==> config.mk <==
export PLATFORM = asap7
export DESIGN_NAME = uv_clk_gate_ctrl
export DESIGN_NICKNAME = d
export VERILOG_FILES = /design/src/rtl/uv_pm_pkg.sv /design/src/rtl/uv_sat_cnt.sv /design/src/rtl/uv_clk_gate_ctrl.sv
export SDC_FILE = /design/constraint.sdc
export NUM_CORES = 1
export LEC_CHECK = 0
export BUFFER_PORTS_ARGS = -buffer_cell BUFx2_ASAP7_75t_R
export CORE_MARGIN = 2
export CORE_UTILIZATION = 35
export CORNER = BC
export CTS_BUF_LIST = BUFx4_ASAP7_75t_R
export DETAILED_ROUTE_END_ITERATION = 16
export MAX_ROUTING_LAYER = M5
export PLACE_DENSITY = 0.57
export SKIP_LAST_GASP = 1
export SYNTH_ARGS = -nofsm -noshare
export SYNTH_HDL_FRONTEND = slang
export SYNTH_SLANG_ARGS = --single-unit
==> constraint.sdc <==
# times in ps, capacitances in fF
create_clock -name clk -period 285 [get_ports clk]
set_input_delay 57 -clock clk [delete_from_list [all_inputs] [get_ports clk]]
set_output_delay 57 -clock clk [all_outputs]
set_load 2 [all_outputs]
==> src/rtl/uv_pm_pkg.sv <==
// Shared power-management definitions: controller state encoding and defaults.
package uv_pm_pkg;

    typedef enum logic [1:0] {
        StRun   = 2'd0,
        StIdle  = 2'd1,
        StGated = 2'd2,
        StWake  = 2'd3
    } pm_state_e;

    localparam int unsigned DefaultWakeDly = 4;

    // Bits needed to hold 0..max_val; never less than one bit.
    function automatic int unsigned cnt_width(input int unsigned max_val);
        return (max_val < 1) ? 1 : $clog2(max_val + 1);
    endfunction

endpackage

==> src/rtl/uv_sat_cnt.sv <==
// Saturating up-counter with synchronous clear; clear wins over increment.
module uv_sat_cnt #(
    parameter int unsigned W = 8
) (
    input  logic         clk,
    input  logic         rst_n,
    input  logic         clr,
    input  logic         inc,
    output logic [W-1:0] cnt
);

    logic [W-1:0] cnt_q;

    // Count up on inc, stick at all ones, clear on request.
    always_ff @(posedge clk or negedge rst_n) begin
        if (!rst_n) begin
            cnt_q <= '0;
        end else if (clr) begin
            cnt_q <= '0;
        end else if (inc && (cnt_q != '1)) begin
            cnt_q <= cnt_q + W'(1);
        end
    end

    assign cnt = cnt_q;

endmodule

==> src/rtl/uv_clk_gate_ctrl.sv <==
// Idle-detect clock gate controller. Runs on the free-running clock and drives the
// registered clk_en of a uv_clk_gate cell, plus a saturating gated-cycle statistic.
module uv_clk_gate_ctrl
    import uv_pm_pkg::*;
#(
    parameter int unsigned IDLE_CNT_W = 8,
    parameter int unsigned WAKE_DLY   = DefaultWakeDly,
    parameter int unsigned STAT_W     = 32
) (
    input  logic                  clk,
    input  logic                  rst_n,
    input  logic                  cfg_en,
    input  logic [IDLE_CNT_W-1:0] cfg_idle_thr,
    input  logic                  busy,
    input  logic                  wake_req,
    input  logic                  stat_clr,
    output logic                  clk_en,
    output logic                  gated,
    output logic                  wake_ack,
    output logic [STAT_W-1:0]     gated_cnt
);

    localparam int unsigned         WakeCntW = cnt_width(WAKE_DLY);
    localparam logic [WakeCntW-1:0] WakeLast = WakeCntW'(WAKE_DLY);

    pm_state_e             state_q, state_d;
    logic [IDLE_CNT_W-1:0] idle_cnt_q, idle_cnt_d;
    logic [WakeCntW-1:0]   wake_cnt_q, wake_cnt_d;
    logic                  clk_en_q, gated_q, wake_ack_q, wake_ack_d;
    logic                  wake_cond;

    // Any of these ends an idle run or a gated period.
    assign wake_cond = busy | wake_req | ~cfg_en;

    // Next-state and counter updates; WAKE ignores inputs until the settle window ends.
    always_comb begin
        state_d    = state_q;
        idle_cnt_d = idle_cnt_q;
        wake_cnt_d = wake_cnt_q;
        wake_ack_d = 1'b0;
        case (state_q)
            StRun: begin
                if (cfg_en && !busy && !wake_req) begin
                    state_d    = StIdle;
                    idle_cnt_d = '0;
                end
            end
            StIdle: begin
                if (wake_cond) begin
                    state_d    = StRun;
                    idle_cnt_d = '0;
                end else if (idle_cnt_q >= cfg_idle_thr) begin
                    // >= so a lowered threshold gates at once and the count never wraps.
                    state_d = StGated;
                end else begin
                    idle_cnt_d = idle_cnt_q + IDLE_CNT_W'(1);
                end
            end
            StGated: begin
                if (wake_cond) begin
                    state_d    = StWake;
                    wake_cnt_d = '0;
                end
            end
            StWake: begin
                if (wake_cnt_q == WakeLast) begin
                    state_d    = StRun;
                    wake_ack_d = 1'b1;
                end else begin
                    wake_cnt_d = wake_cnt_q + WakeCntW'(1);
                end
            end
            default: state_d = StRun;
        endcase
    end

    // State, counters and outputs all registered; outputs decoded from next state.
    always_ff @(posedge clk or negedge rst_n) begin
        if (!rst_n) begin
            state_q    <= StRun;
            idle_cnt_q <= '0;
            wake_cnt_q <= '0;
            clk_en_q   <= 1'b1;
            gated_q    <= 1'b0;
            wake_ack_q <= 1'b0;
        end else begin
            state_q    <= state_d;
            idle_cnt_q <= idle_cnt_d;
            wake_cnt_q <= wake_cnt_d;
            clk_en_q   <= (state_d != StGated);
            gated_q    <= (state_d == StGated);
            wake_ack_q <= wake_ack_d;
        end
    end

    uv_sat_cnt #(
        .W (STAT_W)
    ) u_gated_cnt (
        .clk   (clk),
        .rst_n (rst_n),
        .clr   (stat_clr),
        .inc   (state_q == StGated),
        .cnt   (gated_cnt)
    );

    assign clk_en   = clk_en_q;
    assign gated    = gated_q;
    assign wake_ack = wake_ack_q;

endmodule

==> results.sh, run 1 <==
export IMPL_drtIter0Drc=36
export IMPL_dieArea_um2=222
export IMPL_rrSetupSlack_ps=22
export IMPL_cts_setup_buffers=0
export IMPL_grt_pass1_wl_um=1390
export IMPL_dieWidth_um=14.9
export IMPL_holdCritPathClass="in -> async"
export IMPL_synth_comb_area_leader="simple AND/OR/NAND/NOR gates"
export IMPL_initial_core_util_pct=36.5
export IMPL_grt_total_usage_pct=6.04
export IMPL_root_buffer="BUFx4"
export IMPL_drive_gt1_share_pct=29.3
export IMPL_ys_warn_count=1
export IMPL_post_route_drc_count=0
export IMPL_startpoint="u_gated_cnt.cnt[26]"
export IMPL_ctsResizeCount=0
export IMPL_synth_fa_ha_area_share_pct=0.632
export IMPL_critPathLaunchType="register"
export IMPL_io_pins=49
export IMPL_syn_cell_area_um2=41.5
export IMPL_numPortBuffers=48
export IMPL_p_leak_nw=23.7
export IMPL_synth_xor_area_share_pct=3.48
export IMPL_synthTopCellsByArea="DFFASRHQNx1 44%, INVx1 5.5%, OAI21x1 4.5%, OR4x1 4.2%, XNOR2x2 3.5%"
export IMPL_period_needed_ps=263
export IMPL_holdWs_ps=25.5
export IMPL_powerDensity_nw_per_um2=10900
export IMPL_status="complete, no violations"
export IMPL_place_gp_congestion=0.580
export IMPL_die_h_um=14.9
export IMPL_hpwl_um=665
export IMPL_worstPathArrival_ps=294
export IMPL_r2r_cells=6
export IMPL_cts_sinks=48
export IMPL_maxSlewHeadroom_pct=62.8
export IMPL_worstSetupPathType="reg -> reg"
export IMPL_ant_nets=0
export IMPL_worstPathMaxFanout=18
export IMPL_worstPathRequired_ps=316
export IMPL_synth_simple_area_share_pct=23.2
export IMPL_slew_violations=0
export IMPL_layout_setup_ws_ps=21.8
export IMPL_timing_fmax_mhz=3800
export IMPL_crit_end="u_gated_cnt.cnt[4]"
export IMPL_rsz0062_at_grt="false"
export IMPL_drt_total_wl_um=847
export IMPL_yosys_register_bits=48
export IMPL_cp_end_kind="register"
export IMPL_synthCells=296
export IMPL_row_count=39
export IMPL_nets=413
export IMPL_maxCapViolations=0
export IMPL_ys_seq_area_share_pct=43.8
export IMPL_clk_path_buf_depth=2
export IMPL_fillers=624
export IMPL_seq_area_um2=18.2
export IMPL_setup_viol=0
export IMPL_clkTransAtPathRegs_ps=19
export IMPL_cts_buffers=5
export IMPL_peakVddDrop_mv=2.73
export IMPL_wl_per_cell_um=1.78
export IMPL_synthDominantCellAreaShare_pct=43.8
export IMPL_grt_overflow_total=0
export IMPL_antenna_cells_inserted=0
export IMPL_first_global_vias=2812
export IMPL_clk_latency_ps=44
export IMPL_cts_max_level=2
export IMPL_coreArea_um2=114
export IMPL_ys_types=32
export IMPL_wl_m2_um=351
export IMPL_cts_tree="built"
export IMPL_synth_compound_area_share_pct=21.8
export IMPL_syn2layout_area_growth_pct=20.9
export IMPL_cts_hold_buf=0
export IMPL_dp_slack_ps=27.2
export IMPL_r2r_end="u_gated_cnt.cnt[4]"
export IMPL_drt_pass1_iter_count=4
export IMPL_syn_avg_cell_area_um2=0.140
export IMPL_fin_crit_sh_pct=92.3
export IMPL_tightest_slew_ps=119
export IMPL_via_per_inst=6.39
export IMPL_r2r_start="u_gated_cnt.cnt[26]"
export IMPL_dr_wl_m3_um=415
export IMPL_wl_m4_um=56
export IMPL_skew_ps=3.07
export IMPL_hold_viol=0
export IMPL_vias=3048
export IMPL_multi_input_comb_area_um2=20.4
export IMPL_grt_max_degree=33
export IMPL_tns_ps=0
export IMPL_yosys_area_top_type="DFFASRHQNx1"
## routing by layer
| layer | global-route usage, % | share of wire (%) |
|---|---|---|
| M2 | 10.7 | 41 |
| M3 | 8.99 | 49 |
| M4 | 1.41 | 6.6 |
| M5 | 1.46 | 2.7 |
| M6 | - | 0 |
| M7 | - | 0 |
## worst max-delay path, cell delays in order (launching register included)
cell,delay [ps]
DFFASRHQNx1,53
OR5x1,39
OR5x1,45
OA31x2,40
NAND2x1,28
XNOR2x2,25
AND2x2,14
## power by group
group / switching (W) / internal [W] / leakage [nW]
logic: 0.000127 / 0.0000822 / 18.3
clock network: 0.0000828 / 0.0000458 / 0.478
registers: 0.0000256 / 0.000182 / 4.87
total: 0.000235 / 0.000310 / 23.7
## state kept, by name (all words and copies together), names as in the netlist
signal,count
wake_cnt_q,3
clk_en,1
wake_ack,1
gated,1
state_q,2
idle_cnt_q,8
u_gated_cnt.cnt,32
## through the flow
stage                     area, um^2  utilization (%)  cells  power [W]
after floorplan                 43.6                -    343   0.000389
after global placement          49.5             43.6    470   0.000421
after detailed placement        49.5             43.6    470   0.000422
after CTS                       50.2             44.1    477   0.000548
after global routing            50.2             44.1    477   0.000568
final                           50.2             44.1    477   0.000545
## how the worst min path moves through the flow
stage / start / to / slack [ps] / cells past startpoint
detailed placement: u_gated_cnt.cnt[21] / u_gated_cnt.cnt[21] / 43 / 1
floorplan: rst_n / clk_en / 31 / 0
finish: rst_n / u_gated_cnt.cnt[25] / 26 / 1
global route: rst_n / u_gated_cnt.cnt[25] / 27 / 1
global placement: u_gated_cnt.cnt[21] / u_gated_cnt.cnt[21] / 44 / 1
CTS: rst_n / u_gated_cnt.cnt[25] / 30 / 1
## synth_stat cells, drive strengths merged
cell type   n
AO221       4
AO22        2
NAND2       7
NOR3        2
AOI211      5
OR3        14
OR2         7
OAI21      16
OA211       7
TIEHI       1
XNOR2       9
BUF         8
INV        52
AOI221      2
OA31        1
AND4        4
AOI21       6
AND3       15
NOR2       16
OR4        17
OAI22       1
OA21       10
OR5         7
DFFASRHQN  48
AND2       13
OA22        1
AO211       2
AO32        2
AO21       15
MAJ         2
## layout make-up
| class | count | share of cell area, % |
|---|---|---|
| inverters | 52 | 4.53 |
| repair buffers | 57 | 8.54 |
| flip-flops and latches | 48 | 36.3 |
| tie cells | 48 | 4.18 |
| multi-input cells | 187 | 40.6 |
| clock buffers | 5 | 1.02 |
| well taps | 78 | 4.53 |
| clock inverters | 2 | 0.291 |
## cells by family after synthesis
family | after synthesis
compound gates | 74
xor+xnor | 9
fa+ha+maj | 2
buf+inv | 60
flops | 48
other cells | 1
simple gates | 102
## layout by cell type, fill, tap and decap left out, types with 2 or more instances in the layout
cell	count
OA21x2	10
MAJx2	2
OR4x1	17
AOI221x1	2
NOR2x1	16
OR3x1	14
INVx1	52
AOI211x1	5
OR2x2	7
XNOR2x2	9
NOR3x1	2
NAND2x1	6
OAI21x1	16
AO21x1	15
AO211x2	2
TIEHIx1	48
AO32x1	2
BUFx3	9
AO22x1	2
DFFASRHQNx1	48
BUFx2	48
AND4x1	4
AO221x1	4
OR5x1	7
OA211x2	7
AOI21x1	6
BUFx4	5
AND3x1	15
AND2x2	13
No activity file was read; power rests on OpenSTA's default activity.
==> run 2, diff against run 1 <==
- ABC_AREA: not set -> 1
==> run 2 against run 1 <==
  * Critical path depth up 5
  * Fmax shrank 1.4%
  * Wire length is 14% higher
  * Hold slack worse by 6.1 ps
  * Highest routed layer unchanged
==> results.sh, run 2 <==
export IMPL_status="complete, no violations"
export IMPL_tightest_slew_ps=111
export IMPL_yosys_area_top_type="DFFASRHQNx1"
export IMPL_powerDensity_nw_per_um2=7920
export IMPL_cp_end_kind="register"
export IMPL_worstPathRequired_ps=326
export IMPL_layout_common_cells="63 x INVx1, 63 x NAND2x1, 48 x DFFASRHQNx1, 48 x TIEHIx1, 48 x BUFx2"
export IMPL_drt_pass1_iter_count=4
export IMPL_first_global_vias=3246
export IMPL_synthDominantCellAreaShare_pct=36.5
export IMPL_holdWs_ps=19.4
export IMPL_ys_seq_area_share_pct=36.5
export IMPL_cts_tree="built"
export IMPL_initial_core_util_pct=36.2
export IMPL_slowest_delay_ps=54
export IMPL_finalPower_w=0.000462
export IMPL_clk_latency_ps=46
export IMPL_dieArea_um2=254
export IMPL_grt_total_usage_pct=6.33
export IMPL_p_leak_nw=28.6
export IMPL_wl_m4_um=78
export IMPL_ys_warn_count=1
export IMPL_antenna_cells_inserted=0
export IMPL_grt_pass1_wl_um=1590
export IMPL_cts_max_level=2
export IMPL_critPathLaunchType="register"
export IMPL_die_h_um=15.9
export IMPL_holdCritPathClass="in -> async"
export IMPL_clk_path_buf_depth=2
export IMPL_numPortBuffers=48
export IMPL_cts_buffers=5
export IMPL_setup_viol=0
export IMPL_maxSlewHeadroom_pct=65.4
export IMPL_syn_avg_cell_area_um2=0.129
export IMPL_cts_setup_buffers=0
export IMPL_yosys_register_bits=48
export IMPL_async_reset_ff_share_pct=100
export IMPL_synth_main_ff_cell="DFFASRHQNx1"
export IMPL_slowest_stage="DFFASRHQNx1"
export IMPL_rsz0062_at_grt="false"
export IMPL_cts_hold_buf=0
export IMPL_drive_gt1_share_pct=21.0
export IMPL_hpwl_um=769
export IMPL_timing_fmax_mhz=3750
export IMPL_dieWidth_um=15.9
export IMPL_critPathMostFrequentCell="NOR2x1"
export IMPL_synthTopCellsByArea="DFFASRHQNx1 36%, NAND2x1 11%, NOR2x1 8.2%, OAI21x1 8.2%, INVx1 5.5%"
export IMPL_syn2layout_area_growth_pct=17.0
export IMPL_vias=3424
export IMPL_wl_m2_um=390
export IMPL_dr_wl_m3_um=475
export IMPL_drt_total_wl_um=968
export IMPL_tns_ps=0
export IMPL_post_route_drc_count=0
export IMPL_root_buffer="BUFx4"
export IMPL_nets=499
export IMPL_grt_overflow_total=0
export IMPL_place_gp_congestion=0.598
export IMPL_fin_crit_sh_pct=93.7
export IMPL_critPathTopFamily="simple AND/OR/NAND/NOR gates"
export IMPL_slew_violations=0
export IMPL_coreArea_um2=138
export IMPL_worstSetupPathType="reg -> reg"
export IMPL_worstPathMaxFanout=29
export IMPL_critPathBufInv=2
export IMPL_grt_max_degree=30
export IMPL_synth_common_cells="63 x INVx1, 63 x NAND2x1, 48 x DFFASRHQNx1"
export IMPL_crit_chain="NOR2x1 -> AND2x2 -> INVx1 -> NOR2x1 -> NAND2x1 -> NOR2x1 -> AOI21x1 -> NOR2x1 -> BUFx6f -> NAND2x1 -> OAI21x1"
export IMPL_hold_viol=0
export IMPL_cts_sinks=48
export IMPL_skew_ps=3.65
export IMPL_synthCells=387
export IMPL_largest_reg_flops=32
export IMPL_ctsResizeCount=0
export IMPL_ys_types=28
export IMPL_wl_per_cell_um=1.69
export IMPL_syn_cell_area_um2=49.9
export IMPL_ant_nets=0
export IMPL_row_count=43
export IMPL_io_pins=49
export IMPL_period_needed_ps=267
export IMPL_worstPathArrival_ps=308
export IMPL_maxCapViolations=0
export IMPL_peakVddDrop_mv=3.04
export IMPL_drtIter0Drc=62
export IMPL_clkTransAtPathRegs_ps=23
export IMPL_via_per_inst=5.99
-- run 2: cell count changes after synthesis, sizes merged, moves of 12 or more --
cell / delta
INV: +13
NAND2: +59
NAND3: +14
NOR2: +33
OAI21: +19
OR3: -12
OR4: -17
XOR2: +14
-- run 2: cell type report --
cell class / instances / area, um^2
clock inverters: 3 / 0.233
tie cells: 48 / 2.10
repair buffers: 56 / 4.26
flip-flops and latches: 48 / 18.2
fillers: 741 / 79.5
clock buffers: 5 / 0.510
well taps: 86 / 2.51
multi-input cells: 261 / 27.7
inverters: 65 / 2.87
-- run 2: path summary, 6_finish.rpt --
kind,start,to,slack (ps),depth (start not counted)
hold / removal,rst_n,u_gated_cnt.cnt[24],19,1
setup / recovery,u_gated_cnt.cnt[20],u_gated_cnt.cnt[30],18,11
min in group clk,u_gated_cnt.cnt[19],u_gated_cnt.cnt[19],42,1
hold reg to reg,u_gated_cnt.cnt[19],u_gated_cnt.cnt[19],42,1
max in group asynchronous,rst_n,u_gated_cnt.cnt[9],192,2
setup reg to reg,u_gated_cnt.cnt[20],u_gated_cnt.cnt[30],18,11
-- run 2: cells by family after synthesis --
group / Yosys count / synth area share [%]
adder cells (fa/ha/maj): 2 / 0.526
XOR/XNOR: 16 / 5.14
AND/OR/NAND/NOR: 159 / 31.2
buffers and inverters: 77 / 7.89
flip-flops: 48 / 36.5
AO/OA/AOI/OAI: 84 / 18.7
other: 1 / 0.0877
-- run 2: report_power, final --
group | internal [W] | leakage, nW | switching (W)
Clock | 0.0000484 | 0.544 | 0.0000909
Sequential | 0.000171 | 4.88 | 0.0000219
Combinational | 0.0000470 | 23.1 | 0.0000828
Total | 0.000267 | 28.6 | 0.000196
-- run 2: through the flow --
stage	instances	worst slack [ps]	util, %	area, um^2
floorplan	434	49.2	-	51.9
global placement	564	33.7	41.8	57.6
detailed placement	564	29.8	41.8	57.6
CTS	572	27.4	42.3	58.4
global route	572	7.26	42.3	58.4
finish	572	18.1	42.3	58.4
-- run 2: per-layer routing --
metal / track usage [%] / share of wire, % / vias up
M1: - / - / 1362
M4: 2.11 / 8.1 / 30
M5: 1.09 / 2.5 / 0
M6: - / 0 / 0
M2: 10.7 / 40 / 1910
M7: - / 0 / -
M3: 9.75 / 49 / 122
==> run 3, diff against run 2 <==
- CTS_BUF_LIST: BUFx4_ASAP7_75t_R -> not set
- RECOVER_POWER: not set -> 100
==> run 3 against run 2 <==
  * Wire length rose by 0.21%
  * Sequential cell count stayed put
  * Clock skew decreased by 0.13 ps
  * Hold slack worse by 0.24 ps
  * First-iteration DRC count is the same
  * Cell area hardly changed
  * Critical endpoint unchanged
  * Largest cell class unchanged
==> results.sh, run 3 (synthesized netlist as in run 2, its figures left out) <==
export IMPL_row_count=43
export IMPL_final_common_cell="INVx1"
export IMPL_final_util_pct=42.4
export IMPL_timing_fmax_mhz=3790
export IMPL_startpoint="u_gated_cnt.cnt[20]"
export IMPL_largest_reg_flops=32
export IMPL_r2r_end="u_gated_cnt.cnt[30]"
export IMPL_dp_slack_ps=29.8
export IMPL_grt_total_usage_pct=6.33
export IMPL_post_route_drc_count=0
export IMPL_seq_area_um2=18.2
export IMPL_worstPathMaxFanout=29
export IMPL_vias=3434
export IMPL_tns_ps=0
export IMPL_drive_gt1_share_pct=20.6
export IMPL_numPortBuffers=48
export IMPL_worstSetupPathType="reg -> reg"
export IMPL_layout_common_cells="65 x INVx1, 63 x NAND2x1, 52 x BUFx2"
export IMPL_fin_crit_sh_pct=92.5
export IMPL_drtIter0Drc=62
export IMPL_p_leak_nw=28.5
export IMPL_cts_hold_buf=0
export IMPL_crit_end="u_gated_cnt.cnt[30]"
export IMPL_skew_ps=3.52
export IMPL_critPathLaunchType="register"
export IMPL_clkTransAtPathRegs_ps=22
export IMPL_setup_viol=0
export IMPL_place_area_um2=57.6
export IMPL_drt_pass1_iter_count=3
export IMPL_ant_nets=0
export IMPL_coreArea_um2=138
export IMPL_critPathMostFrequentCell="NOR2x1"
export IMPL_clk_path_buf_depth=2
export IMPL_cts_max_level=2
export IMPL_grt_overflow_total=0
export IMPL_grt_max_degree=30
export IMPL_antenna_cells_inserted=0
export IMPL_fillers=745
export IMPL_syn2layout_area_growth_pct=17.1
export IMPL_drt_total_wl_um=970
export IMPL_grt_pass1_wl_um=1590
export IMPL_slew_violations=0
export IMPL_finish_instance_area_um2=58.4
export IMPL_finalPower_w=0.000475
export IMPL_root_buffer="BUFx4"
export IMPL_nets=499
export IMPL_clk_latency_ps=45
export IMPL_r2r_start="u_gated_cnt.cnt[20]"
export IMPL_first_global_vias=3246
export IMPL_ctsResizeCount=0
export IMPL_cts_tree="built"
export IMPL_io_pins=49
export IMPL_slowest_delay_ps=54
export IMPL_maxSlewHeadroom_pct=65.2
export IMPL_maxCapViolations=0
export IMPL_via_per_inst=6.00
export IMPL_peakVddDrop_mv=3.04
export IMPL_dieArea_um2=254
export IMPL_crit_chain="NOR2x1 -> AND2x2 -> INVx1 -> NOR2x1 -> NAND2x1 -> NOR2x1 -> AOI21x1 -> NOR2x1 -> BUFx6f -> NAND2x1 -> OAI21x1"
export IMPL_rsz0062_at_grt="false"
export IMPL_cts_setup_buffers=0
export IMPL_hpwl_um=769
export IMPL_dieWidth_um=15.9
export IMPL_die_h_um=15.9
export IMPL_initial_core_util_pct=36.2
export IMPL_multi_input_comb_area_um2=27.7
export IMPL_wl_per_cell_um=1.70
export IMPL_r2r_cells=11
export IMPL_status="complete, no violations"
export IMPL_layout_setup_ws_ps=21.4
export IMPL_period_needed_ps=264
export IMPL_slowest_stage="DFFASRHQNx1"
export IMPL_rrSetupSlack_ps=21
export IMPL_cts_buffers=5
export IMPL_holdCritPathClass="in -> async"
export IMPL_tightest_slew_ps=111
export IMPL_cts_sinks=48
export IMPL_hold_viol=0
export IMPL_worstPathRequired_ps=326
export IMPL_cp_end_kind="register"
export IMPL_worstPathArrival_ps=304
export IMPL_place_gp_congestion=0.598
export IMPL_powerDensity_nw_per_um2=8130
[run 3: changes by cell type in the layout (fill, tap and decap cells not counted)]
cell,delta
INVx1,+2
BUFx2,+4
INVx2,-3
BUFx8,+1
BUFx3,-4
[run 3: through the flow]
step,std cells,hold WS (ps)
floorplan,434,31.2
global placement,564,42.0
detailed placement,564,42.1
CTS,572,23.3
global route,572,22.1
finish,572,19.2
[run 3: area by class of cell]
cell class | count | share of cell area [%]
multi-input combinational | 261 | 47.4
sequential | 48 | 31.1
timing repair buffer | 56 | 7.19
inverter | 65 | 4.87
tap | 86 | 4.29
tie | 48 | 3.59
clock buffer | 6 | 1.17
clock inverter | 2 | 0.299
[run 3: report_power, final]
part / switching (W) / internal (W) / leakage [nW]
Clock: 0.0000900 / 0.0000630 / 0.663
Combinational: 0.0000827 / 0.0000465 / 23.0
Sequential: 0.0000217 / 0.000171 / 4.88
Total: 0.000194 / 0.000281 / 28.5
[run 3: worst min path at each step]
| stage | end | cells past startpoint |
|---|---|---|
| after CTS | u_gated_cnt.cnt[24] | 1 |
| final | u_gated_cnt.cnt[24] | 1 |
| after detailed placement | u_gated_cnt.cnt[19] | 1 |
| after global routing | u_gated_cnt.cnt[22] | 1 |
| after floorplan | clk_en | 0 |
| after global placement | u_gated_cnt.cnt[19] | 1 |
[run 3: critical path: cells and delay by family, from the launching register on]
| kind | cells | cell delay, ps |
|---|---|---|
| AND/OR/NAND/NOR | 7 | 121 |
| flip-flops | 1 | 54 |
| buffers and inverters | 2 | 37 |
| AO/OA/AOI/OAI | 2 | 28 |
[run 3: layer usage]
layer  wire length (um)  GRT usage [%]
M2                  389           10.7
M3                  476           9.75
M4                   79           2.11
M5                   24           1.09
M6                    0              -
M7                    0              -
